`src/rtl/uart_pkg.sv`:
```
// Shared UART definitions: receiver state encoding and bit-counter sizing.
package uart_pkg;

    typedef enum logic [2:0] {
        IDLE      = 3'd0,
        START     = 3'd1,
        DATA      = 3'd2,
        STOP      = 3'd3,
        WAIT_HIGH = 3'd4
    } uart_rx_state_t;

    // Width of a counter that spans one bit period of DIVISOR clk cycles.
    function automatic int unsigned uart_cnt_width(input int unsigned divisor);
        return (divisor > 1) ? $clog2(divisor) : 1;
    endfunction

endpackage

```
`src/rtl/sync_2ff.sv`:
```
// Two-flop synchronizer for asynchronous inputs, with a configurable reset value.
module sync_2ff #(
    parameter int unsigned          WIDTH     = 1,
    parameter logic [WIDTH-1:0]     RESET_VAL = '0
) (
    input  logic             clk,
    input  logic             rst_n,
    input  logic [WIDTH-1:0] d,
    output logic [WIDTH-1:0] q
);

    logic [WIDTH-1:0] meta;

    // Two-stage capture; both stages come out of reset at RESET_VAL.
    always_ff @(posedge clk or negedge rst_n) begin
        if (!rst_n) begin
            meta <= RESET_VAL;
            q    <= RESET_VAL;
        end else begin
            meta <= d;
            q    <= meta;
        end
    end

endmodule

```
`src/rtl/uart_rx.sv`:
```
// Asynchronous serial receiver (8N1 by default, LSB first).
// Start bit is validated at mid-bit; data and stop bits are sampled at their
// centres. A good frame gives a one-cycle o_dv, a low stop bit a one-cycle
// o_frame_err, after which the line must return high before the next frame.
module uart_rx
    import uart_pkg::*;
#(
    parameter int unsigned WIDTH   = 8,
    parameter int unsigned DIVISOR = 100
) (
    input  logic             clk,
    input  logic             i_reset_n,
    input  logic             i_rx,
    output logic [WIDTH-1:0] o_data,
    output logic             o_dv,
    output logic             o_frame_err,
    output logic             o_busy
);

    localparam int unsigned    CW        = uart_cnt_width(DIVISOR);
    localparam int unsigned    IW        = (WIDTH > 1) ? $clog2(WIDTH) : 1;
    localparam logic [CW-1:0]  HALF_LAST = CW'(DIVISOR / 2 - 1);
    localparam logic [CW-1:0]  FULL_LAST = CW'(DIVISOR - 1);
    localparam logic [IW-1:0]  IDX_LAST  = IW'(WIDTH - 1);

    logic                 rx_s;
    uart_rx_state_t       state;
    uart_rx_state_t       state_nx;
    logic [CW-1:0]        cnt;
    logic [IW-1:0]        bit_idx;
    logic [WIDTH-1:0]     shreg;
    logic                 half_tick;
    logic                 full_tick;

    sync_2ff #(
        .WIDTH     (1),
        .RESET_VAL (1'b1)
    ) u_sync (
        .clk   (clk),
        .rst_n (i_reset_n),
        .d     (i_rx),
        .q     (rx_s)
    );

    assign half_tick = (cnt == HALF_LAST);
    assign full_tick = (cnt == FULL_LAST);

    // Next-state decode for the frame FSM.
    always_comb begin
        state_nx = state;
        case (state)
            IDLE:      if (!rx_s)     state_nx = START;
            START:     if (half_tick) state_nx = rx_s ? IDLE : DATA;
            DATA:      if (full_tick && (bit_idx == IDX_LAST)) state_nx = STOP;
            STOP:      if (full_tick) state_nx = rx_s ? IDLE : WAIT_HIGH;
            WAIT_HIGH: if (rx_s)      state_nx = IDLE;
            default:                  state_nx = IDLE;
        endcase
    end

    // State register; o_busy is registered alongside so it tracks the state.
    always_ff @(posedge clk or negedge i_reset_n) begin
        if (!i_reset_n) begin
            state  <= IDLE;
            o_busy <= 1'b0;
        end else begin
            state  <= state_nx;
            o_busy <= (state_nx == START) || (state_nx == DATA) || (state_nx == STOP);
        end
    end

    // Bit-period counter: cleared on any state change and after each full bit.
    always_ff @(posedge clk or negedge i_reset_n) begin
        if (!i_reset_n) begin
            cnt <= '0;
        end else if (state_nx != state) begin
            cnt <= '0;
        end else if ((state == DATA || state == STOP) && full_tick) begin
            cnt <= '0;
        end else if (state == START || state == DATA || state == STOP) begin
            cnt <= cnt + CW'(1);
        end
    end

    // Data path: shift in bits at centre, publish the word or flag a framing error.
    always_ff @(posedge clk or negedge i_reset_n) begin
        if (!i_reset_n) begin
            shreg       <= '0;
            bit_idx     <= '0;
            o_data      <= '0;
            o_dv        <= 1'b0;
            o_frame_err <= 1'b0;
        end else begin
            o_dv        <= 1'b0;
            o_frame_err <= 1'b0;
            case (state)
                START: bit_idx <= '0;
                DATA: begin
                    if (full_tick) begin
                        // Concatenate-then-shift keeps this legal for WIDTH == 1.
                        shreg   <= WIDTH'({rx_s, shreg} >> 1);
                        bit_idx <= (bit_idx == IDX_LAST) ? '0 : bit_idx + IW'(1);
                    end
                end
                STOP: begin
                    if (full_tick) begin
                        if (rx_s) begin
                            o_data <= shreg;
                            o_dv   <= 1'b1;
                        end else begin
                            o_frame_err <= 1'b1;
                        end
                    end
                end
                default: ;
            endcase
        end
    end

endmodule

```
`config.mk`:
```
export PLATFORM = asap7
export DESIGN_NAME = uart_rx
export DESIGN_NICKNAME = d
export VERILOG_FILES = /design/src/rtl/uart_pkg.sv /design/src/rtl/sync_2ff.sv /design/src/rtl/uart_rx.sv
export SDC_FILE = /design/constraint.sdc
export NUM_CORES = 1
export LEC_CHECK = 0
export BUFFER_PORTS_ARGS = -buffer_cell BUFx2_ASAP7_75t_R
export CORE_ASPECT_RATIO = 1.75
export CORE_MARGIN = 1
export CORE_UTILIZATION = 50
export CORNER = TC
export DETAILED_ROUTE_END_ITERATION = 8
export HOLD_SLACK_MARGIN = 12.0
export PLACE_DENSITY = 0.69
export SYNTH_ARGS = -nofsm -noshare
export SYNTH_HDL_FRONTEND = slang
export SYNTH_SLANG_ARGS = --single-unit
```
`constraint.sdc`:
```
# times in ps, capacitances in fF
create_clock -name clk -period 531 [get_ports clk]
set_input_delay 132.75 -clock clk [delete_from_list [all_inputs] [get_ports clk]]
set_output_delay 132.75 -clock clk [all_outputs]
set_load 2 [all_outputs]
```
==> results of run 1 <==
## flip-flops by register name, indices dropped and copies added (netlist names)
name,flops
o_data,8
shreg,8
cnt,7
bit_idx,3
state,3
o_busy,1
o_dv,1
o_frame_err,1
u_sync.meta,1
u_sync.q,1
## kinds of logic after synthesis
kind of cell,Yosys count,share of synthesized area
buffers and inverters,30,0.0651
flip-flops,34,0.523
other,1,0.00178
AO/OA/AOI/OAI,37,0.172
AND/OR/NAND/NOR,57,0.218
XOR/XNOR,3,0.0195
## through the flow
stage | std cells | power (mW) | setup slack (ps) | utilization | cell area [um^2]
detailed placement | 271 | 0.0501 | 213 | 0.593 | 28.5
floorplan | 195 | 0.0483 | 231 | - | 26.1
finish | 279 | 0.0987 | 208 | 0.610 | 29.3
global placement | 271 | 0.0500 | 215 | 0.593 | 28.5
CTS | 279 | 0.0996 | 210 | 0.610 | 29.3
global route | 279 | 0.102 | 201 | 0.610 | 29.3
## synthesized netlist by cell type (all sizes together)
cell       instances  share of area
OR2                1         0.0036
AOI21              9          0.043
OA31               1         0.0089
XOR2               1         0.0065
AO221              1         0.0065
OA211              3          0.014
NOR2               1         0.0036
INV               25          0.046
OAI21              2         0.0095
TIEHI              1         0.0018
AO32               2         0.0095
AND2              16          0.057
XNOR2              2          0.013
AND4               5          0.022
AND3               6          0.023
OR3                5          0.018
BUF                5          0.020
AND5               1         0.0047
NAND2             16          0.059
OR5                3          0.015
OA22               1         0.0059
AOI22              1         0.0059
OR4                3          0.012
DFFASRHQN         34           0.52
AO21               3          0.011
OA21              14          0.058
## layout make-up
| class | instances | area share |
|---|---|---|
| Sequential cell | 34 | 0.439 |
| Multi-Input combinational cell | 97 | 0.344 |
| Tap cell | 68 | 0.0676 |
| Tie cell | 34 | 0.0507 |
| Inverter | 25 | 0.0383 |
| Timing Repair Buffer | 13 | 0.0323 |
| Clock buffer | 8 | 0.0278 |
## routing by layer
metal / vias to the layer above / routed length (um) / track usage
M1: 604 / - / -
M2: 872 / 116 / 0.111
M3: 76 / 261 / 0.171
M4: 16 / 26 / 0.0194
M5: 0 / 12 / 0.0254
M6: 0 / 0 / 0
M7: - / 0 / 0
## power by group through the flow
stage          clock, mW  sequential [mW]  combinational [mW]
6_report          0.0501           0.0447             0.00378
5_1_grt           0.0530           0.0447             0.00416
4_1_cts           0.0512           0.0447             0.00372
3_5_place_dp           0           0.0463             0.00371
3_3_place_gp           0           0.0463             0.00368
2_1_floorplan          0           0.0463             0.00197
## final timing paths
check / from / end / slack [ps] / cells past startpoint
max reg2reg: state[0] / cnt[6] / 208 / 5
max in group asynchronous: i_reset_n / u_sync.q / 351 / 1
max: state[0] / cnt[6] / 208 / 5
min reg2reg: u_sync.meta / u_sync.q / 46 / 1
min in group asynchronous: i_reset_n / o_data[5] / 102 / 1
min: u_sync.meta / u_sync.q / 46 / 1
## worst reg2reg max path, stage by stage (launching register included)
cell         delay [ps]
DFFASRHQNx1          91
AND2x2               40
OR5x2                67
OR4x1                47
XNOR2x2              32
AND3x2               28
==> results.json, run 1 <==
{
  "outcome": "complete, no violations",
  "routed_wire_length_per_instance_um": 1.49,
  "crit_path_end_kind": "flop",
  "fin_skew_ps": 5.13,
  "worst-path-buf-inv": 0,
  "finalHoldViolCount": 0,
  "cts_sinks": 34,
  "timing.critical_path.slowest_cell_delay_ps": 91,
  "swShare": 0.287,
  "ir_drop_uv": 1750,
  "die_y_um": 11.3,
  "synth-seq-area-share": 0.523,
  "layout_common_cells": "DFFASRHQNx1, TIEHIx1, INVx1, BUFx2, AND2x2",
  "sort_of_element_at_the_start_of_the_critical_path": "flop",
  "worst-endpoint-arrival_ps": 356,
  "hold_slack_ps": 46.2,
  "syn2layout_area_growth_pct": 19.1,
  "holdCritPathClass": "reg -> reg",
  "critPathRequiredTime_ps": 564,
  "synthesis.area_per_instance_um2": 0.152,
  "grt_setup_unrepaired": "no",
  "dr_total_vias": 1568,
  "drt-pass1-iter-count": 4,
  "area_of_combinational_cells_with_multiple_inputs_um2": 10.1,
  "yosys.cell_types.count": 33,
  "ys.warnings.count": 1,
  "seq_area_um2": 12.9,
  "num_antenna_cells": 0,
  "postSynthRegisterBits": 34,
  "pin_count_of_the_biggest_net_entering_global_routing": 35,
  "critPathKind": "reg -> reg",
  "finalWirelength_um": 417,
  "ctsHtreeMaxLevel": 2,
  "number_of_global_route_vias_before_repair": 1560,
  "initial_utilization": 0.512,
  "combPwrFrac": 0.038,
  "cts_hold_buffers": 0,
  "number_of_gates_given_a_new_drive_strength_after_cts": 0,
  "num_rows": 34,
  "cts.clk_slew.worst_paths_ps": 31,
  "dr.first_iter.drc_count": 20,
  "num_cts_buffers": 5,
  "detail-route-antenna-nets": 0,
  "drive_above_1_share": 0.336,
  "io_buffer_count": 13,
  "cts_tree": "built",
  "layout.filler_cells": 258,
  "hpwlAfterDp_um": 323,
  "die_width_um": 7.31,
  "worstSkewPairLatency_ps": 52,
  "overall_fraction_of_global_route_tracks_in_use": 0.0685,
  "core_um2": 48.1,
  "layout_worst_path_cycle_share": 0.608,
  "mappedNetlistArea_um2": 24.6,
  "areal_power_density_over_the_cells_nw_per_um2": 3360,
  "finalSetupViolCount": 0,
  "total_negative_setup_slacks_ps": 0,
  "share_seq_of_total_power": 0.453,
  "cp_max_fo": 9,
  "maxSlewHeadroom": 0.508,
  "final_net_count": 213,
  "achievable-frequency_mhz": 3100,
  "maxSlewViolCount": 0,
  "crit_path_top_delay_cell": "DFFASRHQNx1",
  "max_cap_viol_count": 0,
  "power.leakage_nw": 22.7,
  "cts_setup_buffers": 0,
  "gpl.final_weighted_congestion": 0.535,
  "io_pins": 14,
  "actual_slew_at_the_worst_max_slew_pin_ps": 157,
  "grt_first_pass_wirelength_um": 698,
  "gr-total-overflow": 0,
  "drcViolationCount": 0,
  "die_area_um2": 82.4,
  "syn_inst": 162,
  "cell_family_with_most_cp_delay": "simple AND/OR/NAND/NOR gates",
  "min_period_ps": 323,
  "power.switching_uw": 28.3,
  "cts_root_buf": "BUFx2",
  "clock_tree.buffer_depth": 2,
  "path_cells": "AND2x2, OR5x2, OR4x1, XNOR2x2, AND3x2",
  "power.clock.fraction": 0.508,
  "cell_internal_pwr_uw": 70.4,
  "viasPerCell": 5.62
}
(Power assumes the default switching activity.)
==> inputs of run 2 (changes only) <==
==> constraint.sdc (replaced) <==
# times in ps, capacitances in fF
create_clock -name clk -period 320 [get_ports clk]
set_input_delay 80 -clock clk [delete_from_list [all_inputs] [get_ports clk]]
set_output_delay 80 -clock clk [all_outputs]
set_load 2 [all_outputs]
==> run 2 against run 1 <==
Worst setup slack lost 190 ps. Die area is the same. Via count grew 1.2%. Maximum frequency grew 8.6%. Critical path type unchanged. Critical endpoint is now o_busy.
==> results.json, run 2 (synthesis gave the netlist of run 1 again) <==
{
  "totalPowerFinal_uw": 163,
  "top_regs": "o_data: 8 flops, shreg: 8 flops, cnt: 7 flops",
  "cts_setup_buffers": 0,
  "worst-endpoint-arrival_ps": 331,
  "max_cap_viol_count": 0,
  "num_antenna_cells": 0,
  "fin_skew_ps": 4.28,
  "finalSetupViolCount": 0,
  "num_rows": 34,
  "crit_path_end_kind": "flop",
  "cts_root_buf": "BUFx2",
  "overall_fraction_of_global_route_tracks_in_use": 0.0685,
  "grt_first_pass_wirelength_um": 704,
  "total_negative_setup_slacks_ps": 0,
  "setup_slack_ps": 22.7,
  "grt_setup_unrepaired": "no",
  "cts_sinks": 34,
  "place_ws_ps": 29.7,
  "cp_max_fo": 6,
  "holdCritPathClass": "in -> reg",
  "clock_tree.buffer_depth": 2,
  "die_y_um": 11.3,
  "cts.clk_slew.worst_paths_ps": 31,
  "critPathRequiredTime_ps": 354,
  "maxSlewViolCount": 0,
  "layout_common_cells": "DFFASRHQNx1, TIEHIx1, INVx1, BUFx2, AND2x2",
  "final_net_count": 221,
  "number_of_gates_given_a_new_drive_strength_after_cts": 0,
  "achievable-frequency_mhz": 3360,
  "critPathKind": "reg -> reg",
  "die_area_um2": 82.4,
  "layout_worst_path_cycle_share": 0.929,
  "dr.first_iter.drc_count": 28,
  "viasPerCell": 5.53,
  "core_um2": 48.1,
  "areal_power_density_over_the_cells_nw_per_um2": 5420,
  "die_width_um": 7.31,
  "detail-route-antenna-nets": 0,
  "gr-total-overflow": 0,
  "initial_utilization": 0.512,
  "io_pins": 14,
  "syn2layout_area_growth_pct": 22.0,
  "pin_count_of_the_biggest_net_entering_global_routing": 35,
  "hpwlAfterDp_um": 333,
  "worstSkewPairLatency_ps": 51,
  "cts_hold_buffers": 0,
  "finalCoreUtilization": 0.625,
  "routed_wire_length_per_instance_um": 1.46,
  "outcome": "complete, no violations",
  "power.leakage_nw": 24.3,
  "actual_slew_at_the_worst_max_slew_pin_ps": 146,
  "maxSlewHeadroom": 0.543,
  "min_period_ps": 297,
  "number_of_global_route_vias_before_repair": 1621,
  "cts_tree": "built",
  "drt-pass1-iter-count": 2,
  "io_buffer_count": 13,
  "ir_drop_uv": 3600,
  "finalHoldViolCount": 0,
  "dr_total_vias": 1587,
  "ctsHtreeMaxLevel": 2,
  "finalWirelength_um": 420,
  "layout.filler_cells": 255,
  "gpl.final_weighted_congestion": 0.509,
  "sort_of_element_at_the_start_of_the_critical_path": "flop",
  "drcViolationCount": 0,
  "num_cts_buffers": 5,
  "drive_above_1_share": 0.361
}
run 2: stage by stage:
stage | std cells | instance area (um^2) | hold slack (ps)
floorplan | 195 | 26.1 | 46.6
CTS | 287 | 30.0 | 23.0
global route | 287 | 30.0 | 19.2
detailed placement | 279 | 29.2 | 47.3
global placement | 279 | 29.2 | 47.0
finish | 287 | 30.0 | 24.2
run 2: worst max-delay path, cell delays in order, from the launching register on:
cell,delay [ps]
DFFASRHQNx1,77
NAND2x1,15
OR5x1,67
OR5x1,62
OA211x2,43
NAND2x2,14
run 2: layer usage:
| metal | vias up | track usage | wire length, um |
|---|---|---|---|
| M7 | - | 0 | 0 |
| M6 | 0 | 0 | 0 |
| M5 | 0 | 0.0193 | 10 |
| M4 | 14 | 0.0184 | 22 |
| M3 | 62 | 0.182 | 271 |
| M2 | 891 | 0.103 | 115 |
| M1 | 620 | - | - |
run 2: worst paths after layout:
path	from	to	slack (ps)	cells after the start
min in group asynchronous	i_reset_n	o_data[5]	51	1
setup reg to reg	cnt[2]	o_busy	23	5
hold / removal	i_rx	u_sync.meta	24	1
setup / recovery	cnt[2]	o_busy	23	5
hold reg to reg	u_sync.meta	u_sync.q	45	1
max in group asynchronous	i_reset_n	u_sync.meta	201	1
run 2: layout make-up:
| cell class | count | area, um^2 | area share |
|---|---|---|---|
| flip-flops and latches | 34 | 12.9 | 0.429 |
| clock buffers | 7 | 0.744 | 0.0247 |
| tie cells | 34 | 1.49 | 0.0495 |
| well taps | 68 | 1.98 | 0.0660 |
| repair buffers | 21 | 1.65 | 0.0548 |
| clock inverters | 1 | 0.0875 | 0.00291 |
| inverters | 25 | 1.12 | 0.0374 |
| multi-input cells | 97 | 10.1 | 0.336 |
run 2: report_power, final:
part | internal, mW | switching [mW] | leakage (nW) | total [mW]
logic | 0.000504 | 0.00572 | 18.2 | 0.00624
registers | 0.0739 | 0.000297 | 5.12 | 0.0742
clock network | 0.0408 | 0.0416 | 0.989 | 0.0824
total | 0.115 | 0.0476 | 24.3 | 0.163
